`src/rtl/wallace_mac_pipe.sv`:
```
// wallace_mac_pipe
//   Three-stage pipelined multiply-accumulate built around a Wallace tree.
//   One operand pair per cycle. Each sample selects signed or unsigned
//   operands. A running sum is kept with a sticky overflow flag.
//
//   Pipeline
//     S1: capture the operands and control bits of a valid sample.
//     S2: build partial products (Baugh-Wooley when signed), reduce them with
//         3:2 compressors to a sum/carry pair, and register that pair.
//     S3: carry-propagate add to form the product, accumulate, and register
//         all outputs.
//
// Ports
//   clk        sole clock, rising edge
//   rst        synchronous, active-high reset
//   in_valid   operand sample valid this cycle
//   in_a       multiplicand, WIDTH bits
//   in_b       multiplier, WIDTH bits
//   in_signed  1: operands are two's complement; 0: unsigned
//   acc_clr    this sample starts a new sum and clears acc_ovf
//   acc_en     this sample is added into acc (ignored when acc_clr=1)
//   out_valid  product/acc belong to the sample issued 3 cycles earlier
//   product    exact 2*WIDTH-bit product of that sample
//   acc        accumulator value after that sample, ACC_W bits
//   acc_ovf    sticky: acc has wrapped since the last acc_clr
module wallace_mac_pipe #(
  parameter int WIDTH = 8,
  parameter int ACC_W = 2*WIDTH+8
) (
  input  logic               clk,
  input  logic               rst,
  input  logic               in_valid,
  input  logic [WIDTH-1:0]   in_a,
  input  logic [WIDTH-1:0]   in_b,
  input  logic               in_signed,
  input  logic               acc_clr,
  input  logic               acc_en,
  output logic               out_valid,
  output logic [2*WIDTH-1:0] product,
  output logic [ACC_W-1:0]   acc,
  output logic               acc_ovf
);

  localparam int PW = 2*WIDTH;
  // WIDTH partial-product rows plus one row holding the Baugh-Wooley constants.
  localparam int NR = WIDTH + 1;
  // Modified Baugh-Wooley correction: +2^WIDTH and +2^(2*WIDTH-1), taken mod 2^PW.
  localparam logic [PW-1:0] BW_CONST = (PW'(1) << WIDTH) | (PW'(1) << (PW-1));
  // Accumulator bits above the product, set when sign-extending a negative product.
  localparam logic [ACC_W-1:0] HI_MASK = ~(ACC_W'({PW{1'b1}}));

  // ---------------- S1: operand capture ----------------
  logic             s1_valid_reg;
  logic [WIDTH-1:0] s1_a_reg;
  logic [WIDTH-1:0] s1_b_reg;
  logic             s1_signed_reg;
  logic             s1_clr_reg;
  logic             s1_en_reg;

  always_ff @(posedge clk) begin
    if (rst) begin
      s1_valid_reg  <= 1'b0;
      s1_a_reg      <= '0;
      s1_b_reg      <= '0;
      s1_signed_reg <= 1'b0;
      s1_clr_reg    <= 1'b0;
      s1_en_reg     <= 1'b0;
    end else begin
      s1_valid_reg <= in_valid;
      if (in_valid) begin
        s1_a_reg      <= in_a;
        s1_b_reg      <= in_b;
        s1_signed_reg <= in_signed;
        s1_clr_reg    <= acc_clr;
        s1_en_reg     <= acc_en;
      end
    end
  end

  // ---------------- S2: partial products + Wallace reduction ----------------
  // pp_bits[i][j] = a[j] & b[i]. In signed mode, a bit is inverted when exactly
  // one of i, j is the top index. This is the modified Baugh-Wooley form.
  logic [WIDTH-1:0][WIDTH-1:0] pp_bits;
  logic [PW-1:0]               tree_in [NR];

  for (genvar gi = 0; gi < WIDTH; gi++) begin : g_pp_row
    for (genvar gj = 0; gj < WIDTH; gj++) begin : g_pp_col
      localparam bit INV = (gi == WIDTH-1) ^ (gj == WIDTH-1);
      assign pp_bits[gi][gj] = (s1_a_reg[gj] & s1_b_reg[gi]) ^ (s1_signed_reg & INV);
    end
    assign tree_in[gi] = PW'(pp_bits[gi]) << gi;
  end
  assign tree_in[WIDTH] = s1_signed_reg ? BW_CONST : '0;

  // Each level compresses groups of three rows into a sum row and a carry row.
  // Leftover rows pass through unchanged. This repeats until two rows remain.
  // Carries shifted past bit PW-1 are dropped, because the product is exact mod 2^PW.
  logic [PW-1:0] csa_sum;
  logic [PW-1:0] csa_carry;

  always_comb begin : wallace_tree
    logic [PW-1:0] cur [NR+2];
    logic [PW-1:0] nxt [NR+2];
    int            n;
    int            m;
    for (int r = 0; r < NR+2; r++) begin
      cur[r] = '0;
      nxt[r] = '0;
    end
    for (int r = 0; r < NR; r++) cur[r] = tree_in[r];
    n = NR;
    m = 0;
    for (int lvl = 0; lvl < NR; lvl++) begin
      if (n > 2) begin
        for (int r = 0; r < NR+2; r++) nxt[r] = '0;
        m = 0;
        for (int g = 0; g < (NR+2)/3; g++) begin
          if (3*g+2 < n) begin
            nxt[m]   = cur[3*g] ^ cur[3*g+1] ^ cur[3*g+2];
            nxt[m+1] = ((cur[3*g] & cur[3*g+1]) | (cur[3*g] & cur[3*g+2]) |
                        (cur[3*g+1] & cur[3*g+2])) << 1;
            m = m + 2;
          end else begin
            if (3*g < n) begin
              nxt[m] = cur[3*g];
              m = m + 1;
            end
            if (3*g+1 < n) begin
              nxt[m] = cur[3*g+1];
              m = m + 1;
            end
          end
        end
        cur = nxt;
        n   = m;
      end
    end
    csa_sum   = cur[0];
    csa_carry = cur[1];
  end

  logic          s2_valid_reg;
  logic [PW-1:0] s2_sum_reg;
  logic [PW-1:0] s2_carry_reg;
  logic          s2_signed_reg;
  logic          s2_clr_reg;
  logic          s2_en_reg;

  always_ff @(posedge clk) begin
    if (rst) begin
      s2_valid_reg  <= 1'b0;
      s2_sum_reg    <= '0;
      s2_carry_reg  <= '0;
      s2_signed_reg <= 1'b0;
      s2_clr_reg    <= 1'b0;
      s2_en_reg     <= 1'b0;
    end else begin
      s2_valid_reg <= s1_valid_reg;
      if (s1_valid_reg) begin
        s2_sum_reg    <= csa_sum;
        s2_carry_reg  <= csa_carry;
        s2_signed_reg <= s1_signed_reg;
        s2_clr_reg    <= s1_clr_reg;
        s2_en_reg     <= s1_en_reg;
      end
    end
  end

  // ---------------- S3: final add + accumulate ----------------
  logic [PW-1:0]    prod_next;
  logic [ACC_W-1:0] prod_ext;
  logic [ACC_W:0]   acc_sum;
  logic             add_ovf;

  always_comb begin
    prod_next = s2_sum_reg + s2_carry_reg;
    prod_ext  = ACC_W'(prod_next);
    if (s2_signed_reg && prod_next[PW-1]) prod_ext = prod_ext | HI_MASK;
    acc_sum = {1'b0, acc} + {1'b0, prod_ext};
    // Signed mode: overflow when both addends have the same sign and the result sign differs.
    // Unsigned mode: overflow is the carry out of the top accumulator bit.
    if (s2_signed_reg)
      add_ovf = (acc[ACC_W-1] == prod_ext[ACC_W-1]) && (acc_sum[ACC_W-1] != acc[ACC_W-1]);
    else
      add_ovf = acc_sum[ACC_W];
  end

  always_ff @(posedge clk) begin
    if (rst) begin
      out_valid <= 1'b0;
      product   <= '0;
      acc       <= '0;
      acc_ovf   <= 1'b0;
    end else begin
      out_valid <= s2_valid_reg;
      // On bubble cycles product, acc and acc_ovf keep their previous values.
      if (s2_valid_reg) begin
        product <= prod_next;
        if (s2_clr_reg) begin
          acc     <= prod_ext;
          acc_ovf <= 1'b0;
        end else if (s2_en_reg) begin
          acc     <= acc_sum[ACC_W-1:0];
          acc_ovf <= acc_ovf | add_ovf;
        end
      end
    end
  end

endmodule
```
`config.mk`:
```
export PLATFORM = asap7
export DESIGN_NAME = wallace_mac_pipe
export DESIGN_NICKNAME = d
export VERILOG_FILES = /design/src/rtl/wallace_mac_pipe.sv
export SDC_FILE = /design/constraint.sdc
export NUM_CORES = 1
export LEC_CHECK = 0
export BUFFER_PORTS_ARGS = -buffer_cell BUFx2_ASAP7_75t_R
export CAP_MARGIN = 10
export CORE_MARGIN = 1.5
export CORE_UTILIZATION = 27
export CORNER = TC
export CTS_CLUSTER_DIAMETER = 30
export DETAILED_ROUTE_END_ITERATION = 16
export GPL_TIMING_DRIVEN = 0
export REMOVE_ABC_BUFFERS = 1
export SKIP_CTS_REPAIR_TIMING = 1
export SKIP_LAST_GASP = 1
export SLEW_MARGIN = 20
export SYNTH_ARGS = -nofsm -noshare
export SYNTH_HDL_FRONTEND = slang
export SYNTH_SLANG_ARGS = --single-unit
export TNS_END_PERCENT = 20
```
`constraint.sdc`:
```
# times in ps, capacitances in fF
create_clock -name clk -period 560 [get_ports clk]
set_input_delay 112 -clock clk [delete_from_list [all_inputs] [get_ports clk]]
set_output_delay 112 -clock clk [all_outputs]
set_load 1 [all_outputs]
```
==> results of run 1 <==
[through the flow]
| stage | instances | power, W |
|---|---|---|
| after floorplan | 945 | 0.000373 |
| after global placement | 1164 | 0.000396 |
| after detailed placement | 1171 | 0.000398 |
| after CTS | 1187 | 0.000595 |
| after global routing | 1220 | 0.000620 |
| final | 1220 | 0.000599 |
[worst max path at each step]
stage / startpoint / endpoint / slack (ps)
5_1_grt: s2_carry_reg[5]$_SDFFE_PP0P_ / acc[18]$_SDFFE_PP0P_ / -14
3_5_place_dp: s2_sum_reg[5]$_SDFFE_PP0P_ / acc[22]$_SDFFE_PP0P_ / -69
4_1_cts: s2_sum_reg[5]$_SDFFE_PP0P_ / acc[22]$_SDFFE_PP0P_ / -75
6_report: s2_carry_reg[5]$_SDFFE_PP0P_ / acc[22]$_SDFFE_PP0P_ / 4
3_3_place_gp: s2_sum_reg[5]$_SDFFE_PP0P_ / acc[22]$_SDFFE_PP0P_ / -71
2_1_floorplan: s2_sum_reg[5]$_SDFFE_PP0P_ / acc[22]$_SDFFE_PP0P_ / -21
[worst register-to-register path, delay by kind of cell (launching register included)]
| family | cells | stage delay [ps] |
|---|---|---|
| DFF | 1 | 63 |
| AOI/OAI and AO/OA | 6 | 200 |
| adders and majority gates | 2 | 70 |
| and+or+nand+nor | 6 | 206 |
[cells in the final DEF (no fill, tap or decap), types with 15 or more instances in the layout]
master,synthesis,final
FAx1,31,31
NOR2x1,81,80
INVx1,101,98
AND2x2,27,27
OR3x1,39,39
AND3x1,31,31
BUFx2,70,63
OA21x2,48,48
MAJx2,17,17
XNOR2x2,60,60
NAND2x1,88,88
OA211x2,73,74
OAI21x1,15,15
DFFHQNx1,92,88
XOR2x2,19,19
OR2x2,41,41
BUFx3,4,30
AO32x1,16,15
AO21x1,71,71
[cell usage after synthesis, drive strengths merged]
cell type / number
AOI211: 2
AO21: 71
AO22: 6
AO31: 2
OA31: 2
OR2: 41
DFFHQN: 92
XOR2: 19
AND4: 8
MAJ: 17
AND3: 31
XNOR2: 63
NOR3: 5
FA: 31
OA211: 73
AOI221: 2
OA22: 1
OR3: 39
INV: 101
AO211: 7
NAND2: 88
AND2: 27
AO32: 17
AOI22: 5
AND5: 4
OR4: 7
OA21: 48
AO221: 7
OAI22: 3
NOR2: 81
OAI21: 15
NAND3: 3
BUF: 80
AOI21: 14
OA222: 6
OR5: 7
[per-layer routing]
metal  vias to the layer above  routed length [µm]  GRT usage
M1                        3513                   -          -
M2                        4876                1060      0.122
M3                         380                1190     0.0946
M4                          62                 221     0.0199
M5                           0                  67     0.0112
M6                           0                   0          0
M7                           -                   0          0
[layout make-up]
type,count,area [µm²],share of cell area
Clock inverter,3,0.612,0.00458
Clock buffer,13,3.09,0.0231
Inverter,101,4.46,0.0334
Sequential cell,92,26.9,0.201
Tap cell,156,4.55,0.0340
Multi-Input combinational cell,754,85.6,0.640
Timing Repair Buffer,101,8.59,0.0642
[logic make-up after synthesis]
family                   share of synthesized area
AND/OR/NAND/NOR                              0.252
AO/OA/AOI/OAI                                0.265
buffers and inverters                       0.0871
flip-flops                                   0.219
XOR/XNOR                                     0.108
adder cells (fa/ha/maj)                     0.0697
[power by group through the flow]
stage                     Combinational (W)  Sequential, W  Clock [W]
after floorplan                    0.000137       0.000236          0
after global placement             0.000156       0.000240          0
after detailed placement           0.000157       0.000241          0
after CTS                          0.000158       0.000233   0.000204
after global routing               0.000174       0.000234   0.000211
final                              0.000165       0.000233   0.000201
==> metrics.txt, run 1 <==
cell count along the critical path=14; CP Data Required Time=602 ps; P_leak=approximately 130 nW; RSZ-0062 raised after global routing=true; sequential area share after synthesis=0.219; CP max-delay cell=DFFHQNx1; CP max stage delay=63 ps; Worst Hold End=acc[1]$_SDFFE_PP0P_; die span in x=24.3 µm; Synth Cell Area=123 µm²; Netlist cell types=43; fin. max-slew vios=0; vias in the first global route=7803; Ys Warns=1; clock skew=4.42 ps; gp weighted congestion=0.547; actual slew at the worst max-slew pin=218 ps; Avg Cell Area, Syn=roughly 0.12 µm²; post-synth top area cell=DFFHQNx1; Cells after Synth=1025; Wirelength per Cell=2.08 µm; max_slew headroom=0.319; Sw Share=0.312; Root Driver=BUFx8; final worst slack=just over 4 ps; worst hold slack=just under 70 ps; Yosys reg bits=92; cells along the critical path=NOR2x1 > FAx1 > MAJx2 > AO21x1 > OR4x1 > AND4x1 > OR4x1 > OR2x2 > OR3x1 > AO32x2 > AO32x2 > AO221x1 > OA211x2 > AOI21x1; pwr/cell area=4480 mW/mm²; initial core utilization=0.274; CP top delay family=simple AND/OR/NAND/NOR gates; Detail Route Antenna Nets=0; crit path DAT=598 ps; DR vias=8831; R2R Path End=acc[22]$_SDFFE_PP0P_; Logic pwr share=0.276; share of layout cells above drive strength 1=0.409; Antenna Cells=0; Final Cell Area=134 µm²; Crit Path Category=register to register; period utilisation layout=0.993; CTS buffer count=9; CTS sink count=slightly above 90; Vias/cell=7.24; Crit path buffers/inverters=0; top cells by area, synth=DFFHQNx1 (22%), XNOR2x2 (7.8%), OA211x2 (6.9%); DR iter-0 viols=311; Area growth, synth to finish=9.01%; pre-CTS setup slack=-69.5 ps; CTS clk-pin slew, worst paths=between 20 and 25 ps; gr usage total=0.0507; DIE AREA=591 µm²; hold path cells=1; H-tree depth=3; worst hold path class=register to register; first drt pass iteration count=4; first-pass GRT wire length=3.97 mm; launching point of the worst reg2reg path=s2_carry_reg[5]$_SDFFE_PP0P_; Reg2Reg Depth=14; Core Region=between 400 and 500 µm²; fin nets=~1.1k; fin util=0.299; Sw Pwr=around 0.00019 W; total gr overflow=0; setup tns final=0 ps; Critical Path Start Type=register; outcome=completed; Die H=around 24 µm; IO Port Bufs=between 60 and 70; CTS tree=done; hold_sp=acc[1]$_SDFFE_PP0P_; worst vdd ir=0.00173 V; clock share of power=0.336; Flop pwr share=0.389; largest net degree at the start of global routing=41; # fillers=~2.1k; placed inst area=127 µm²; r2r setup slk=~4.1 ps; DPL Wire Length=1.89 mm; Longest Clk Path Bufs=2; CP Capture Type=register; I/O Pins=64; Critical Path Fanout Max=7; Rows=78; Synth top area share=0.219; max FFs per register=24; clock latency on the worst-skew pair=59 ps; final hold vios=0; Final Setup Violations=0; Int Pwr=0.000412 W; DRC=0; MaxCap Viol Count=0; Max Freq=1800 MHz; fin crit period=556 ps; Routed WL=roughly 2.5 mm
(Power assumes the default switching activity.)
==> inputs of run 2 (changes only) <==
Clock period 560 ps to 690 ps, I/O delays scaled along.
==> run 2 against run 1 <==
Clock skew barely moved; die area did not move; flip-flop and latch count did not move; combinational power fell by 23%; count of clock-buffer cells in the layout did not move; total power fell by 20%; global-route usage did not move; maximum frequency fell by 13%; largest cell class unchanged; largest power group unchanged.
==> metrics.txt, run 2 (synthesized netlist as in run 1, its figures left out) <==
uppermost routed layer=M5; die span in x=24.3 µm (unchanged); Crit Path Category=register to register; P_leak=122 nW (-4.7%); CP top delay family=compound AO/OA/AOI/OAI gates; H-tree depth=3 (unchanged); fin. max-slew vios=0 (unchanged); DPL Wire Length=1.89 mm (unchanged); Final Setup Violations=0 (unchanged); worst hold slack=67.8 ps (+0.121 ps); CP Capture Type=register; crit path DAT=685 ps (+87 ps); first-pass GRT wire length=3.97 mm (unchanged); Root Driver=BUFx8; pwr/cell area=3670 mW/mm² (-18%); clock skew=4.42 ps (+0.00693 ps); total gr overflow=0 (unchanged); max FFs per register=24 (unchanged); MaxCap Viol Count=0 (unchanged); CTS tree=done; hold_sp=acc[1]$_SDFFE_PP0P_; Longest Clk Path Bufs=2 (unchanged); Worst Hold End=acc[1]$_SDFFE_PP0P_; setup tns final=0 ps (unchanged); gr usage total=0.0507 (unchanged); gp weighted congestion=0.547 (unchanged); Max Freq=1560 MHz (-13%); Die H=24.3 µm (unchanged); DRC=0 (unchanged); RSZ-0062 raised after global routing=false; Finished Layout Cells=1187 (-2.7%); largest net degree at the start of global routing=41 (unchanged); clock latency on the worst-skew pair=59 ps (about the same); outcome=completed; fin crit period=642 ps (+86.5 ps); worst vdd ir=0.00140 V (-19%); placed cell count=1171 (unchanged); Critical Path Fanout Max=7 (unchanged); hold path cells=1 (unchanged); Wirelength per Cell=2.08 µm (about the same); Routed WL=2.47 mm (-2.8%); DR vias=8598 (-2.6%); Area growth, synth to finish=6.40%; CP max stage delay=139 ps (+76 ps); CP Data Required Time=733 ps (+130 ps); most common cell after layout, fill and taps aside=INVx1; I/O Pins=64 (unchanged); Reg2Reg Depth=13 (-1); WL M2=1.05 mm (-0.94%); initial core utilization=0.274 (unchanged); Core Region=448 µm² (unchanged); DR iter-0 viols=286 (-8.0%); actual slew at the worst max-slew pin=217 ps (-0.440 ps); CTS sink count=92 (unchanged); M3 WL=1.15 mm (-2.6%); most frequent cells in the layout=INVx1 (99), DFFHQNx1 (90), NAND2x1 (88); launching point of the worst reg2reg path=s2_sum_reg[5]$_SDFFE_PP0P_; DIE AREA=591 µm² (unchanged); final hold vios=0 (unchanged); worst hold path class=register to register; max_slew headroom=0.321 (+0.00137); CTS clk-pin slew, worst paths=20 ps (about the same); IO Port Bufs=63 (unchanged); Vias/cell=7.24 (about the same); CTS buffer count=9 (unchanged); period utilisation layout=0.931 (-0.0617); Rows=78 (unchanged); r2r setup slk=48 ps (+44 ps); share of layout cells above drive strength 1=0.384 (-0.0247); Crit. Startpoint=s2_sum_reg[5]$_SDFFE_PP0P_; first drt pass iteration count=3 (-1); Antenna Cells=0 (unchanged); R2R Path End=acc[22]$_SDFFE_PP0P_; Crit path buffers/inverters=0 (unchanged); cells along the critical path=NOR2x1 > FAx1 > XNOR2x2 > OR3x1 > AO21x1 > AO21x1 > OA21x2 > OR3x1 > AO32x2 > AO32x1 > AO221x1 > OA211x2 > AOI21x1; Critical Path Start Type=register; M4 routed WL=198 µm (-10%); fin nets=1079 (-3.0%); CP max-delay cell=FAx1; Detail Route Antenna Nets=0 (unchanged); vias in the first global route=7803 (unchanged)
## run 2: cell count changes in the layout (fill, tap and decap cells not counted), sizes merged
cell / delta
BUF: -31
OA211: -1
OR2: -1
## run 2: metrics by stage
stage / utilization / setup WS (ps) / cell area (µm²) / total power [W]
after CTS: 0.291 / 55.4 / 131 / 0.000483
after floorplan: - / 109 / 116 / 0.000303
final: 0.291 / 47.7 / 131 / 0.000479
after global placement: 0.280 / 59.1 / 126 / 0.000322
after detailed placement: 0.283 / 60.5 / 127 / 0.000323
after global routing: 0.291 / 31.3 / 131 / 0.000496
## run 2: how the worst max path moves through the flow
stage	end	depth (start not counted)	slack, ps
2_1_floorplan	acc[22]$_SDFFE_PP0P_	13	109
3_3_place_gp	acc[22]$_SDFFE_PP0P_	13	59
3_5_place_dp	acc[22]$_SDFFE_PP0P_	13	61
4_1_cts	acc[22]$_SDFFE_PP0P_	13	55
5_1_grt	acc[22]$_SDFFE_PP0P_	13	31
6_report	acc[22]$_SDFFE_PP0P_	13	48
## run 2: metal layers
| metal | vias up | GRT usage |
|---|---|---|
| M1 | 3442 | - |
| M2 | 4795 | 0.122 |
| M3 | 316 | 0.0946 |
| M4 | 45 | 0.0199 |
| M5 | 0 | 0.0112 |
| M6 | 0 | 0 |
| M7 | - | 0 |
## run 2: layout make-up
class / count / area, µm²
timing repair buffer: 70 / 5.82
fill: 2027 / 317
clock inverter: 3 / 0.612
tap: 156 / 4.55
inverter: 101 / 4.45
sequential: 92 / 26.9
clock buffer: 13 / 3.09
multi-input combinational: 752 / 85.2
## run 2: worst register-to-register path, stage delays in order (launching register included)
cell and delay (ps):
DFFHQNx1 67, NOR2x1 23, FAx1 139, XNOR2x2 63
OR3x1 31, AO21x1 24, AO21x1 24, OA21x2 34
OR3x1 33, AO32x2 44, AO32x1 53, AO221x1 40
OA211x2 38, AOI21x1 12
## run 2: power by group
part	total (W)	internal, W	leakage [nW]	switching [W]
Clock	0.000163	0.0000974	5.14	0.0000659
Combinational	0.000127	0.0000636	96.5	0.0000630
Sequential	0.000189	0.000168	20.6	0.0000208
==> inputs of run 3 (changes only) <==
Settings changed: CORE_MARGIN 1.5 to 0.75, PLACE_DENSITY set to 0.49.
==> run 3 against run 2 <==
Combinational power hardly changed; total power is 2.8% lower; non-clock buffer count is 1 higher; cell area hardly changed; worst hold slack worse by 0.14 ps; wire length is 4.1% higher; sequential power hardly changed; critical path type unchanged; critical endpoint unchanged; largest cell class unchanged.
==> metrics.txt, run 3 (synthesized netlist as in run 1, its figures left out) <==
clock skew=5.19 ps (+0.771 ps); Max Freq=1560 MHz (about the same); hold path cells=1 (unchanged); most frequent cells in the layout=INVx1 (99), DFFHQNx1 (90), NAND2x1 (88); DIE AREA=521 µm² (-12%); Critical Path Fanout Max=7 (unchanged); setup tns final=0 ps (unchanged); CP Data Required Time=732 ps (about the same); Routed WL=2.57 mm (+4.1%); RSZ-0062 raised after global routing=false; CTS tree=done; Rows=78 (unchanged); worst vdd ir=0.00155 V (+11%); outcome=completed; R2R Path End=acc[22]$_SDFFE_PP0P_; vias in the first global route=7827 (+0.31%); I/O Pins=64 (unchanged); hold_sp=acc[1]$_SDFFE_PP0P_; clock latency on the worst-skew pair=60 ps (about the same); Crit. Startpoint=s2_sum_reg[5]$_SDFFE_PP0P_; Critical Path Start Type=register; Reg area=26.9 µm² (unchanged); CP Capture Type=register; die span in x=22.8 µm (-6.2%); DPL Wire Length=1.94 mm (+2.5%); Worst Hold End=acc[1]$_SDFFE_PP0P_; H-tree depth=3 (unchanged); CTS clk-pin slew, worst paths=21 ps (about the same); most common cell after layout, fill and taps aside=INVx1; fin nets=1080 (+0.093%); Wirelength per Cell=2.16 µm (+4.0%); launching point of the worst reg2reg path=s2_sum_reg[5]$_SDFFE_PP0P_; Antenna Cells=0 (unchanged); MaxCap Viol Count=0 (unchanged); initial core utilization=0.274 (unchanged); placed inst area=127 µm² (+0.28%); Reg2Reg Depth=13 (unchanged); multi-input logic area=85.2 µm² (unchanged); Core Region=448 µm² (unchanged); Crit Path Category=register to register; IO Port Bufs=63 (unchanged); P_leak=122 nW (about the same); total gr overflow=0 (unchanged); gr usage total=0.0594 (+0.00868); DR iter-0 viols=245 (-14%); Area growth, synth to finish=6.34% (about the same); max_slew headroom=0.327 (+0.00615); fin. max-slew vios=0 (unchanged); CTS sink count=92 (unchanged); share of layout cells above drive strength 1=0.385 (+0.000597); Final Setup Violations=0 (unchanged); max FFs per register=24 (unchanged); actual slew at the worst max-slew pin=215 ps (-1.97 ps); Root Driver=BUFx8; Final Cell Area=131 µm² (about the same); fin crit period=642 ps (-0.124 ps); Die H=22.8 µm (-6.2%); CTS buffer count=9 (unchanged); final hold vios=0 (unchanged); Vias/cell=7.26 (+0.26%); DRC=0 (unchanged); first-pass GRT wire length=4.08 mm (+2.7%); worst hold path class=register to register; gp weighted congestion=0.524 (-4.1%); DR vias=8628 (+0.35%); largest net degree at the start of global routing=39 (-4.9%); r2r setup slk=48 ps (about the same); Detail Route Antenna Nets=0 (unchanged); first drt pass iteration count=3 (unchanged); crit path DAT=684 ps (about the same); Longest Clk Path Bufs=2 (unchanged); # fillers=2097 (+3.5%); period utilisation layout=0.931 (about the same); pwr/cell area=3570 mW/mm² (-2.7%)
==> run 3: cell types whose count changed in the layout (fill, tap and decap cells not counted), sizes merged <==
cell,before,now
INV,103,104
==> run 3: layout make-up <==
class / instances / share of cell area
inverter: 101 / 0.0341
sequential: 92 / 0.206
tap: 156 / 0.0349
clock buffer: 12 / 0.0197
timing repair buffer: 71 / 0.0473
multi-input combinational: 752 / 0.653
clock inverter: 4 / 0.00547
==> run 3: worst max-delay path by stage <==
| stage | end |
|---|---|
| after floorplan | acc[22]$_SDFFE_PP0P_ |
| after detailed placement | acc[22]$_SDFFE_PP0P_ |
| after CTS | acc[22]$_SDFFE_PP0P_ |
| after global placement | acc[22]$_SDFFE_PP0P_ |
| final | acc[22]$_SDFFE_PP0P_ |
| after global routing | acc[22]$_SDFFE_PP0P_ |
==> run 3: through the flow <==
step                std cells  hold WS [ps]  setup slack [ps]  utilization  total power [W]
floorplan                 945          61.4               109            -         0.000303
global placement         1164          64.5              55.1        0.280         0.000323
detailed placement       1172          67.0              53.2        0.284         0.000324
finish                   1188          67.6              47.8        0.291         0.000466
CTS                      1188          68.0              48.9        0.291         0.000470
global route             1188          70.8              24.3        0.291         0.000482
==> run 3: worst max-delay path: stages (launching register included) <==
cell and delay [ps]:
DFFHQNx1 68, NOR2x1 23, FAx1 142, XNOR2x2 58, OR3x1 30, AO21x1 24, AO21x1 25, OA21x2 35
OR3x1 32, AO32x2 43, AO32x1 53, AO221x1 38, OA211x2 38, AOI21x1 12
==> run 3: layer usage <==
metal / share of wire / vias to the layer above / routed length (µm) / GRT usage
M7: 0 / - / 0 / 0
M6: 0 / 0 / 0 / 0
M5: 0.016 / 0 / 40 / 0.0104
M4: 0.053 / 43 / 137 / 0.0165
M3: 0.49 / 276 / 1250 / 0.119
M2: 0.44 / 4862 / 1140 / 0.142
M1: - / 3447 / - / -
==> run 3: power breakdown <==
| part | leakage, nW | switching (W) | total, W | internal, W |
|---|---|---|---|---|
| Clock | 4.38 | 0.0000683 | 0.000149 | 0.0000806 |
| Combinational | 97.2 | 0.0000641 | 0.000128 | 0.0000641 |
| Sequential | 20.6 | 0.0000204 | 0.000188 | 0.000168 |
| Total | 122 | 0.000153 | 0.000466 | 0.000313 |
